--- config.mk ---
export PLATFORM = ihp-sg13g2
export DESIGN_NAME = tff_mod_counter
export DESIGN_NICKNAME = d
export VERILOG_FILES = /design/src/rtl/tff_pkg.sv /design/src/rtl/t_ff_cell.sv /design/src/rtl/tff_mod_counter.sv
export SDC_FILE = /design/constraint.sdc
export NUM_CORES = 1
export LEC_CHECK = 0
export BUFFER_PORTS_ARGS = -buffer_cell sg13g2_buf_4
export CELL_PAD_IN_SITES_DETAIL_PLACEMENT = 0
export CELL_PAD_IN_SITES_GLOBAL_PLACEMENT = 1
export CORE_AREA = 24 24 87 90
export CTS_BUF_LIST = sg13g2_buf_8
export DETAILED_ROUTE_END_ITERATION = 8
export DIE_AREA = 0 0 111 114
export GPL_ROUTABILITY_DRIVEN = 1
export PLACE_DENSITY = 0.66
export SLEW_MARGIN = 15
export SYNTH_ARGS = -nofsm -noshare
export SYNTH_HDL_FRONTEND = slang
export SYNTH_SLANG_ARGS = --single-unit
--- constraint.sdc ---
create_clock -name clk -period 1.9 [get_ports clk]
set_input_delay 0.38 -clock clk [delete_from_list [all_inputs] [get_ports clk]]
set_output_delay 0.38 -clock clk [all_outputs]
set_load 0.005 [all_outputs]
--- src/rtl/tff_pkg.sv ---
// Shared definitions for the toggle-flip-flop modulo counter.
// Holds default sizing, direction encodings and the toggle-vector helper.
package tff_pkg;

    localparam int DEF_WIDTH = 4;
    localparam int DEF_MOD   = 10;

    // Widest counter the toggle helper supports.
    localparam int TOG_W     = 32;

    localparam logic DIR_UP = 1'b1;
    localparam logic DIR_DN = 1'b0;

    // A T cell must flip exactly the bits that differ between now and next.
    function automatic logic [TOG_W-1:0] toggle_vec(input logic [TOG_W-1:0] cur,
                                                    input logic [TOG_W-1:0] nxt);
        return cur ^ nxt;
    endfunction

endpackage

--- src/rtl/t_ff_cell.sv ---
// One-bit T flip-flop with synchronous active-high clear.
module t_ff_cell (
    input  logic clk,
    input  logic clr,
    input  logic t,
    output logic q,
    output logic qbar
);

    // Clear wins; otherwise flip the stored bit when t is high.
    always_ff @(posedge clk) begin
        if (clr)    q <= 1'b0;
        else if (t) q <= ~q;
    end

    assign qbar = ~q;

endmodule

--- src/rtl/tff_mod_counter.sv ---
// Modulo-MOD up/down counter whose state bits are T flip-flop cells.
// The next count is computed here and converted to a per-bit toggle vector.
// Optional build macro: TFF_CNT_SAT_EN (saturate at the bounds instead of wrapping).
module tff_mod_counter
    import tff_pkg::*;
#(
    parameter int WIDTH = DEF_WIDTH,
    parameter int MOD   = DEF_MOD
) (
    input  logic             clk,
    input  logic             clr,
    input  logic             en,
    input  logic             up,
    input  logic             load,
    input  logic [WIDTH-1:0] d,
    output logic [WIDTH-1:0] q,
    output logic [WIDTH-1:0] qbar,
    output logic             tc,
    output logic             wrap,
    output logic             load_err
);

    // One extra bit so MOD = 2**WIDTH is representable in the range compares.
    localparam logic [WIDTH:0]   MOD_EXT = (WIDTH+1)'(MOD);
    localparam logic [WIDTH-1:0] MAX_Q   = WIDTH'(MOD - 1);

    logic [WIDTH-1:0] q_next;
    logic [WIDTH-1:0] t;
    logic             wrap_next;
    logic             err_next;
    logic             in_range;
    logic             d_legal;
    logic             at_max;
    logic             at_zero;

    assign in_range = ({1'b0, q} < MOD_EXT);
    assign d_legal  = ({1'b0, d} < MOD_EXT);
    assign at_max   = (q == MAX_Q);
    assign at_zero  = (q == '0);

    // Terminal count is purely combinational so downstream logic sees it before the edge.
    assign tc = en & ((up == DIR_UP) ? at_max : at_zero);

    // Next-state selection: load beats count; clear is applied in the cells/registers.
    always_comb begin
        q_next    = q;
        wrap_next = 1'b0;
        err_next  = 1'b0;
        if (load) begin
            if (d_legal) q_next   = d;
            else         err_next = 1'b1;
        end else if (en) begin
            if (!in_range) begin
                // Corrupted state: recover silently to zero.
                q_next = '0;
            end else if (up == DIR_UP) begin
                if (at_max) begin
`ifdef TFF_CNT_SAT_EN
                    q_next    = q;
`else
                    q_next    = '0;
                    wrap_next = 1'b1;
`endif
                end else begin
                    q_next = q + WIDTH'(1);
                end
            end else begin
                if (at_zero) begin
`ifdef TFF_CNT_SAT_EN
                    q_next    = q;
`else
                    q_next    = MAX_Q;
                    wrap_next = 1'b1;
`endif
                end else begin
                    q_next = q - WIDTH'(1);
                end
            end
        end
    end

    assign t = WIDTH'(toggle_vec(TOG_W'(q), TOG_W'(q_next)));

    genvar gi;
    generate
        for (gi = 0; gi < WIDTH; gi++) begin : g_cell
            t_ff_cell u_cell (
                .clk  (clk),
                .clr  (clr),
                .t    (t[gi]),
                .q    (q[gi]),
                .qbar (qbar[gi])
            );
        end
    endgenerate

    // Registered one-cycle status pulses.
    always_ff @(posedge clk) begin
        if (clr) begin
            wrap     <= 1'b0;
            load_err <= 1'b0;
        end else begin
            wrap     <= wrap_next;
            load_err <= err_next;
        end
    end

endmodule

==> summary.md, run 1 <==
| Metric | Value |
|---|---|
| First-pass GRT wire length | 3560 um |
| Pre-CTS WS | 0.649 ns |
| Syn. warnings | 1 |
| Syn avg cell area | between 10 and 15 sq um |
| Post-CTS Resized | 0 |
| Number of global-route vias before repair | between 500 and 600 |
| Arr. time, crit path | a little under 0.9 ns |
| Seq cells post-synth | 6 |
| Clock Path Buffers | 2 |
| Pins over their fanout limit | 0 |
| Root Driver | buf_8 |
| WL final | 2300 um |
| DRT Pass-1 Iters | 2 |
| Pin count of the biggest net entering global routing | 9 |
| Register area share after synthesis | ~28% |
| Final Cell Area | between 1000 and 1500 sq um |
| Hold slack | between 0.3 and 0.4 ns |
| Power share of the clock group | approximately 36% |
| Clock transition at path regs | 0.02 ns |
| Slew Viols, Final | 0 |
| WL per Instance | ~23 um |
| Max_slew headroom | between 90% and 100% |
| Layout net count | 110 |
| Setup WS post-layout | around 0.65 ns |
| CTS tree | done |
| Overall routing resource usage | ~2.7% |
| Metal3 routed WL | between 900 and 1000 um |
| Leak | 161 nW |
| DRT iter0 DRCs | 30 |
| Comb pwr share | about a fifth |
| Placer Congestion | 0.499 |
| RSZ-0062 raised after global routing | no |
| H-tree levels | 1 |
| Worst setup SP type | input pin |
| Initial antenna violation count | 0 |
| CP max stage delay | ~0.12 ns |
| Fin. Hold Viols | 0 |
| Mapped Cells | 80 |
| Worst min path class | flip-flop to flip-flop |
| Effective utilization at floorplan | between 20% and 30% |
| CTS buffer count | 3 |
| Dpl hpwl | about 1900 um |
| Crit path kind | input pin to output pin |
| Die width | about 110 um |
| Grt ovf | 0 |
| Crit-path max FO | 3 |
| DRC viols | 0 |
| Multi-input gate area | 548 sq um |
| WL Metal2 | 1290 um |
| Fill cell count | roughly 270 |
| Hold_buf cts | 0 |
| Final setup viols | 0 |
| Core ar. | 3800 sq um |
| Outcome | finished, final reports clean |
| Final worst-path cycle share | between 60% and 70% |
| Mapped cell area | around 1100 sq um |
| Total number of vias | about 540 |
| Net Sw Frac | between 20% and 30% |
| Clk sinks | 6 |
| Rows | 16 |
| Crit. End Element | output pin |
| # diodes | 0 |
| Slew @ Worst Pin | 0.161 ns |
| # IOs | 20 |
| Minimum clock period | between 1 and 1.5 ns |
| Area growth syn-to-layout | 21.2% |
| Sequential Power Share | 43.9% |
| Share of post-route cells with drive strength above 1 | between 20% and 30% |
| CP required | between 1.5 and 2 ns |
| Worst-Skew Late Latency | 0.12 ns |
| Setup TNS | 0 ns |
| Int Pwr | 0.000344 W |
| Clk_skew | 0.000882 ns |
| DRT antenna net count | 0 |
| P_sw | 0.0000884 W |
| Slowest cell on the critical path | nor3_1 |
| Die area | roughly 13000 sq um |
| Pwr dens | ~340 nW/um^2 |
| Register area | 294 sq um |
| Peak supply drop | approximately 0.54 mV |
| Max Clk Rate | 800 MHz |
| TAP cells | 0 |
| Netlist cell types | 27 |
| # port buffers | 19 |
| Vias per cell | between 5 and 6 |
| Crit-path cells | buf_4, nor3_1, a21oi_1, nor3_1, buf_4 |
| Dpl cell area | 1220 sq um |
| Routed wl Metal4 | around 25 um |
| Max Cap Viol | 0 |
| Die height | 114 um |
| # Post-CTS Setup Buffers | 0 |
logic make-up after synthesis:
kind of cell	after synthesis	share of synthesized area, %
AND/OR/NAND/NOR	31	26.6
AO/OA/AOI/OAI	23	22.2
buffers and inverters	17	20.1
flip-flops	6	27.6
XOR/XNOR	2	2.73
other	1	0.683
cell type report:
class	instances	share of cell area (%)
Sequential cell	6	22.8
Multi-Input combinational cell	56	42.5
Tie cell	6	3.38
Timing Repair Buffer	23	23.7
Clock buffer	3	5.49
Inverter	5	2.11
power groups by stage:
stage	logic (W)	clock network [W]	registers [W]
floorplan	0.0000693	0	0.000188
global placement	0.0000899	0	0.000191
detailed placement	0.0000902	0	0.000191
CTS	0.0000905	0.000156	0.000190
global route	0.0000997	0.000164	0.000191
finish	0.0000885	0.000154	0.000190
cells in the final DEF, fill, tap and decap left out:
cell type,synthesis,routed
a21o_1,3,3
inv_1,5,5
a221oi_1,2,2
nor2_1,8,8
nor3_1,3,3
xor2_1,1,1
nand3_1,4,4
a21oi_2,1,1
or4_1,1,1
or3_2,1,1
nor2b_1,1,1
xnor2_1,1,1
or2_2,1,1
nor4_1,2,2
and2_1,1,1
nand2_1,4,4
buf_8,1,3
o21ai_1,8,8
nor3_2,1,1
or2_1,2,2
a21oi_1,9,9
nand2b_1,2,2
tiehi,1,6
buf_1,8,4
buf_4,1,19
dfrbpq_1,6,6
worst max-delay path, delay by kind of cell:
family	cells	cell delay (ns)
simple gates	2	0.23
buf+inv	2	0.18
compound gates	1	0.07
flip-flops by register name, summed over array words and instances, names as in the netlist:
| signal | flops |
|---|---|
| g_cell.u_cell.q | 4 |
| load_err | 1 |
| wrap | 1 |
routing by layer:
layer / global-route usage, % / up-vias / part of all wire (%)
Metal2: 7.17 / 224 / 56
Metal5: 0 / - / 0
Metal4: 0 / 0 / 1.1
Metal1: - / 303 / -
Metal3: 4.04 / 8 / 43
synthesized netlist by cell type:
cell type  count  share of area [%]
xor2_1         1                1.4
a21oi_2        1                1.4
a221oi_1       2                2.7
a21oi_1        9                7.7
nor3_2         1                1.5
o21ai_1        8                6.8
nor3_1         3                2.6
nor2_1         8                5.5
nand2b_1       2                1.7
or2_1          2                1.7
a21o_1         3                3.6
nand3_1        4                3.4
nand2_1        4                2.7
buf_4          1                1.4
or2_2          1                1.0
inv_1          5                2.6
or3_2          1                1.4
dfrbpq_1       6                 28
buf_1          8                5.5
xnor2_1        1                1.4
and2_1         1               0.85
buf_8          1                2.2
nor2b_1        1               0.85
or4_1          1                1.4
nor4_1         2                2.0
buf_16         2                8.5
tiehi          1               0.68
path summary, 6_finish.rpt:
| check | startpoint | slack [ns] | depth (start not counted) | endpoint |
|---|---|---|---|---|
| setup / recovery | up | 0.65 | 5 | tc |
| hold / removal | g_cell[0].u_cell.q | 0.37 | 1 | g_cell[0].u_cell.q |
| setup reg to reg | g_cell[1].u_cell.q | 0.88 | 5 | g_cell[2].u_cell.q |
| hold reg to reg | g_cell[0].u_cell.q | 0.37 | 1 | g_cell[0].u_cell.q |
through the flow:
step,total power [W],utilization (%),cells
floorplan,0.000257,-,85
global placement,0.000280,32.0,96
detailed placement,0.000281,32.0,96
CTS,0.000436,33.9,99
global route,0.000455,33.9,99
finish,0.000432,33.9,99
(Power assumes the default switching activity.)
==> run 2: changes to the inputs <==
==> constraint.sdc (replaced) <==
create_clock -name clk -period 1.2 [get_ports clk]
set_input_delay 0.24 -clock clk [delete_from_list [all_inputs] [get_ports clk]]
set_output_delay 0.24 -clock clk [all_outputs]
set_load 0.005 [all_outputs]
==> run 2 against run 1 <==
Sequential power up 59%. Power is 59% higher. Register-to-register slack lost 0.58 ns. Via count increased by 5.6%.
==> summary.md, run 2 (synthesis results as in run 1) <==
| Metric | Value |
|---|---|
| Final worst-path cycle share | between 80 and 90% |
| Die area | 12700 sq um |
| RSZ-0062 raised after global routing | no |
| DRT antenna net count | 0 |
| Effective utilization at floorplan | 28.0% |
| Fin. Hold Viols | 0 |
| Commonest non-fill, non-tap cell in the layout | buf_4 |
| Grt ovf | 0 |
| Crit path kind | flip-flop to output pin |
| H-tree levels | 1 |
| Worst-Skew Late Latency | 0.12 ns |
| Max Cap Viol | 0 |
| Root Driver | buf_8 |
| Setup TNS | 0 ns |
| Pwr dens | 530 nW/um^2 |
| Final setup viols | 0 |
| Share of post-route cells with drive strength above 1 | 27.0% |
| WL final | 2170 um |
| Slew @ Worst Pin | between 0.1 and 0.15 ns |
| R2R Setup Slk | ~0.3 ns |
| # IOs | 20 |
| Dpl hpwl | 1820 um |
| Most frequent cells in the layout | 19 x buf_4, 9 x a21oi_1, 8 x nor2_1, 8 x o21ai_1, 6 x tiehi |
| # port buffers | 19 |
| Pins over their fanout limit | 0 |
| Minimum clock period | just over 1 ns |
| WL per Instance | between 20 and 25 um |
| Largest reg by FF count | g_cell.u_cell.q |
| Area growth syn-to-layout | 22.0% |
| CTS tree | done |
| Util after Layout | between 30% and 40% |
| Metal3 routed WL | around 1000 um |
| Outcome | finished, final reports clean |
| Routed wl Metal4 | approximately 9 um |
| Placer Congestion | 0.502 |
| Layout net count | 111 |
| Setup WS post-layout | 0.162 ns |
| Worst min path class | input pin to flip-flop |
| Total number of vias | 565 |
| DRC viols | 0 |
| Rows | 16 |
| Vias per cell | 5.65 |
| First-pass GRT wire length | approximately 3500 um |
| Die width | 111 um |
| CTS buffer count | 3 |
| CP required | roughly 0.96 ns |
| Die height | 114 um |
| Clk_skew | around 0.0011 ns |
| DRT Pass-1 Iters | 2 |
| Clock Path Buffers | 2 |
| Clk sinks | 6 |
| Slew Viols, Final | 0 |
| Crit-path max FO | 8 |
| Initial antenna violation count | 0 |
| Multi-input gate area | about 550 sq um |
| Max Clk Rate | around 960 MHz |
| Leak | between 150 and 200 nW |
| Crit. End Element | output pin |
| Max reg flops | 4 |
| Peak supply drop | ~1.4 mV |
| Register area | just under 300 sq um |
| Pre-CTS WS | between 0.15 and 0.2 ns |
| Number of global-route vias before repair | 582 |
| # diodes | 0 |
| TAP cells | 0 |
| WL Metal2 | ~1200 um |
| Max_slew headroom | 94.3% |
| Pin count of the biggest net entering global routing | 9 |
| Core ar. | roughly 3800 sq um |
| Overall routing resource usage | ~2.6% |
| DRT iter0 DRCs | 29 |
| Largest regs | g_cell.u_cell.q: 4 flops, load_err: 1 flops, wrap: 1 flops |
| Clock transition at path regs | about 0.02 ns |
| Arr. time, crit path | 0.80 ns |
| Worst setup SP type | flip-flop |
| Fill cell count | between 200 and 300 |
| Hold_buf cts | 0 |
## run 2: changes by cell type in the layout (fill, tap and decap cells not counted)
cell	delta
buf_1	+1
dfrbpq_2	+1
dfrbpq_1	-1
## run 2: report_power, final
group,switching (W),internal [W]
clock network,0.0000618,0.000183
registers,0.0000127,0.000289
logic,0.0000662,0.0000743
total,0.000141,0.000547
## run 2: critical path: stages (launching register included)
cell and delay (ns):
dfrbpq_2 0.22, nor3_1 0.14, a21oi_1 0.08, nor3_1 0.12, buf_4 0.12
## run 2: routing by layer
layer / vias up / track usage, % / part of all wire (%)
Metal1: 307 / - / -
Metal2: 254 / 6.52 / 53
Metal3: 4 / 4.32 / 46
Metal4: 0 / 0 / 0.42
Metal5: - / 0 / 0
## run 2: repair_timing
| item | CTS | global route |
|---|---|---|
| resized for setup | 0 | 1 |
| endpoints found under the setup margin | 0 | 1 |
| setup buffers | 0 | 0 |
## run 2: path summary, 6_finish.rpt
check                                        start                 end  cells past startpoint
worst max register to register  g_cell[1].u_cell.q  g_cell[1].u_cell.q                      5
worst min-delay path                           clr  g_cell[2].u_cell.q                      2
worst max-delay path            g_cell[0].u_cell.q                  tc                      4
worst min register to register  g_cell[0].u_cell.q  g_cell[0].u_cell.q                      1
## run 2: cell type report
| type | instances | share of cell area (%) |
|---|---|---|
| clock buffers | 3 | 5.45 |
| repair buffers | 24 | 24.1 |
| inverters | 5 | 2.10 |
| flip-flops and latches | 6 | 22.8 |
| multi-input cells | 56 | 42.2 |
| tie cells | 6 | 3.36 |
## run 2: stage by stage
step | cells | cell area (sq um) | hold slack [ns] | power, W
after CTS | 100 | 1300 | 0.267 | 0.000693
after detailed placement | 97 | 1220 | 0.396 | 0.000445
after floorplan | 85 | 1100 | 0.290 | 0.000407
after global routing | 100 | 1300 | 0.270 | 0.000728
final | 100 | 1300 | 0.269 | 0.000687
after global placement | 97 | 1220 | 0.398 | 0.000446
==> run 3: changes to the inputs <==
--- a/config.mk
+++ b/config.mk
@@ -5,6 +5,7 @@
 export SDC_FILE = /design/constraint.sdc
 export NUM_CORES = 1
 export LEC_CHECK = 0
+export ABC_AREA = 1
 export BUFFER_PORTS_ARGS = -buffer_cell sg13g2_buf_4
 export CELL_PAD_IN_SITES_DETAIL_PLACEMENT = 0
 export CELL_PAD_IN_SITES_GLOBAL_PLACEMENT = 1
@@ -13,7 +14,7 @@
 export DETAILED_ROUTE_END_ITERATION = 8
 export DIE_AREA = 0 0 111 114
 export GPL_ROUTABILITY_DRIVEN = 1
-export PLACE_DENSITY = 0.66
+export PLACE_DENSITY = 0.64
 export SLEW_MARGIN = 15
 export SYNTH_ARGS = -nofsm -noshare
 export SYNTH_HDL_FRONTEND = slang
==> run 3 against run 2 <==
Combinational power grew 6%. Hold slack better by 0.0029 ns. Largest power group unchanged. Routed wire length is 9.1% higher. Via count down 2.3%. Sequential share of layout area down 0.21 points. Global-route usage is 0.099 points higher. Sequential power is essentially flat. Synthesized area shrank 11%. Largest cell class unchanged. Sequential cell count is the same.
==> summary.md, run 3 <==
| Metric | Value |
|---|---|
| Outcome | finished, final reports clean |
| Total number of vias | ~550 |
| Routed wl Metal4 | approximately 62 um |
| CTS tree | done |
| # IOs | 20 |
| Peak supply drop | 5.13 mV |
| Worst min path class | input pin to flip-flop |
| Max Cap Viol | 0 |
| Netlist cell types | 18 |
| WL final | 2360 um |
| Area growth syn-to-layout | 39.3% |
| Effective utilization at floorplan | between 20% and 30% |
| Seq cells post-synth | 6 |
| Multi-input gate area | 504 sq um |
| DRT antenna net count | 0 |
| Main flop type after synthesis | dfrbpq_1 |
| Mapped Cells | slightly below 90 |
| Fin. Hold Viols | 0 |
| Worst setup SP type | flip-flop |
| Syn. warnings | 1 |
| Net Sw Frac | 21.1% |
| DRT iter0 DRCs | slightly above 60 |
| Final worst-path cycle share | ~95% |
| Pin count of the biggest net entering global routing | 7 |
| Largest reg by FF count | g_cell.u_cell.q |
| Clk_skew | 0.000310 ns |
| Rows | 16 |
| Int Pwr | between 0.0005 and 0.0006 W |
| Setup TNS | 0 ns |
| Synth area leader | dfrbpq_1 |
| # port buffers | 19 |
| Arr. time, crit path | 0.90 ns |
| First-pass GRT wire length | roughly 3600 um |
| Power share of the clock group | a little over a third |
| CTS buffer count | 3 |
| TAP cells | 0 |
| Register area | between 200 and 300 sq um |
| Max_slew headroom | 92.5% |
| Crit-path max FO | 6 |
| RR Startpoint | g_cell[2].u_cell.q |
| XOR/XNOR Fraction of Synth Area | under 10% |
| Crit. End Element | output pin |
| Max Clk Rate | a little under 900 MHz |
| Top post-synthesis cells by area | dfrbpq_1 31%, nand2_1 14%, a21oi_1 9.6% |
| Commonest non-fill, non-tap cell in the layout | buf_4 |
| Final setup viols | 0 |
| WL Metal2 | approximately 1200 um |
| Number of global-route vias before repair | around 600 |
| Metal3 routed WL | 1050 um |
| Count leader, synth | nand2_1 |
| Compound-cell area share of the yosys netlist | between 15 and 20% |
| Slew @ Worst Pin | between 0.15 and 0.2 ns |
| Yosys top cell area share | between 30% and 40% |
| Slew Viols, Final | 0 |
| Die height | about 110 um |
| # diodes | 0 |
| Most frequent cells in the layout | 19 x buf_4, 18 x nand2_1, 13 x inv_1 |
| Die area | between 10000 and 15000 sq um |
| Layout net count | ~120 |
| Core ar. | around 3800 sq um |
| Hold_buf cts | 0 |
| DRT Pass-1 Iters | 4 |
| Syn avg cell area | around 11 sq um |
| Mapped cell area | about 950 sq um |
| CP required | roughly 0.96 ns |
| Setup crit start | g_cell[1].u_cell.q |
| Share of post-route cells with drive strength above 1 | between 20 and 30% |
| Worst-Skew Late Latency | 0.12 ns |
| Grt ovf | 0 |
| Fill cell count | 281 |
| Register area share after synthesis | between 30% and 40% |
| R2R Setup Slk | roughly 0.26 ns |
| Max reg flops | 4 |
| Die width | 111 um |
| Initial antenna violation count | 0 |
| Crit path kind | flip-flop to output pin |
| Pins over their fanout limit | 0 |
| P_sw | between 0.0001 and 0.00015 W |
| Pwr dens | approximately 530 nW/um^2 |
| H-tree levels | 1 |
| Dpl hpwl | roughly 2000 um |
| Minimum clock period | approximately 1.1 ns |
| Clk sinks | 6 |
| Clock Path Buffers | 2 |
| Hold_sp | clr |
| Clock transition at path regs | 0.02 ns |
| Placer Congestion | ~0.50 |
| Root Driver | buf_8 |
| WL per Instance | between 20 and 25 um |
| Post-synthesis mux area share | 0% |
| Vias per cell | 4.97 |
| Sequential Power Share | a little over two fifths |
| Synth top cells by count | 18 x nand2_1, 13 x inv_1, 10 x a21oi_1 |
| Leak | approximately 160 nW |
| Overall routing resource usage | 2.74% |
| Largest regs | g_cell.u_cell.q: 4 flops, load_err: 1 flops, wrap: 1 flops |
| Comb pwr share | 21.5% |
| Total power | around 0.00069 W |
| RSZ-0062 raised after global routing | no |
| DRC viols | 0 |
| Simple-gate share of the synthesized area | between 30% and 40% |
| Main combinational cell family by area after synthesis | simple AND/OR/NAND/NOR gates |
==> run 3: path summary, 6_finish.rpt <==
check	endpoint	depth (start not counted)
setup / recovery	tc	6
hold / removal	g_cell[0].u_cell.q	2
setup reg to reg	g_cell[3].u_cell.q	9
hold reg to reg	g_cell[0].u_cell.q	3
==> run 3: power groups by stage <==
stage                     Sequential, W  Combinational [W]  Clock (W)
final                          0.000300           0.000149   0.000243
after global routing           0.000301           0.000169   0.000260
after CTS                      0.000297           0.000148   0.000248
after detailed placement       0.000299           0.000146          0
after global placement         0.000299           0.000147          0
after floorplan                0.000300          0.0000767          0
==> run 3: through the flow <==
stage                     util, %  hold slack (ns)  instances  instance area [sq um]  worst slack (ns)
after global placement       32.1            0.403        106                   1220             0.161
after CTS                    34.2            0.271        110                   1300            0.0316
after global routing         34.6            0.277        111                   1320           0.00485
after floorplan                 -            0.293         92                    982             0.299
final                        34.6            0.272        111                   1320            0.0635
after detailed placement     32.1            0.402        106                   1220             0.127
==> run 3: area by class of cell <==
cell class,instances,share of cell area [%]
Tie cell,6,3.31
Clock buffer,3,5.37
Timing Repair Buffer,24,23.7
Sequential cell,6,22.6
Inverter,15,6.75
Multi-Input combinational cell,57,38.3
==> run 3: what timing repair did <==
item / in CTS / in global routing
pin swaps: 1 / 3
setup buffers: 1 / 1
endpoints found under the setup margin: 1 / 1
resized for setup: 0 / 4
==> run 3: layer usage <==
metal	vias up	global-route usage (%)	part of all wire [%]
Metal1	312	-	-
Metal2	226	6.79	53
Metal3	14	4.46	45
Metal4	0	0	2.6
Metal5	-	0	0
==> run 3: cells by family (layout without fill, tap and decap cells) <==
family / Yosys count / count (layout)
xor gates and xnor gates: 1 / 1
other: 1 / 6
and+or+nand+nor: 38 / 38
buffers and inverters: 23 / 42
DFF: 6 / 6
AOI/OAI and AO/OA: 18 / 18
==> run 3: worst max-delay path, stage by stage (launching register included) <==
cell and delay (ns):
dfrbpq_2 0.20, nor2_2 0.09, nand2_2 0.06, o21ai_1 0.14, nand2_1 0.13, nor2_2 0.06, buf_4 0.09
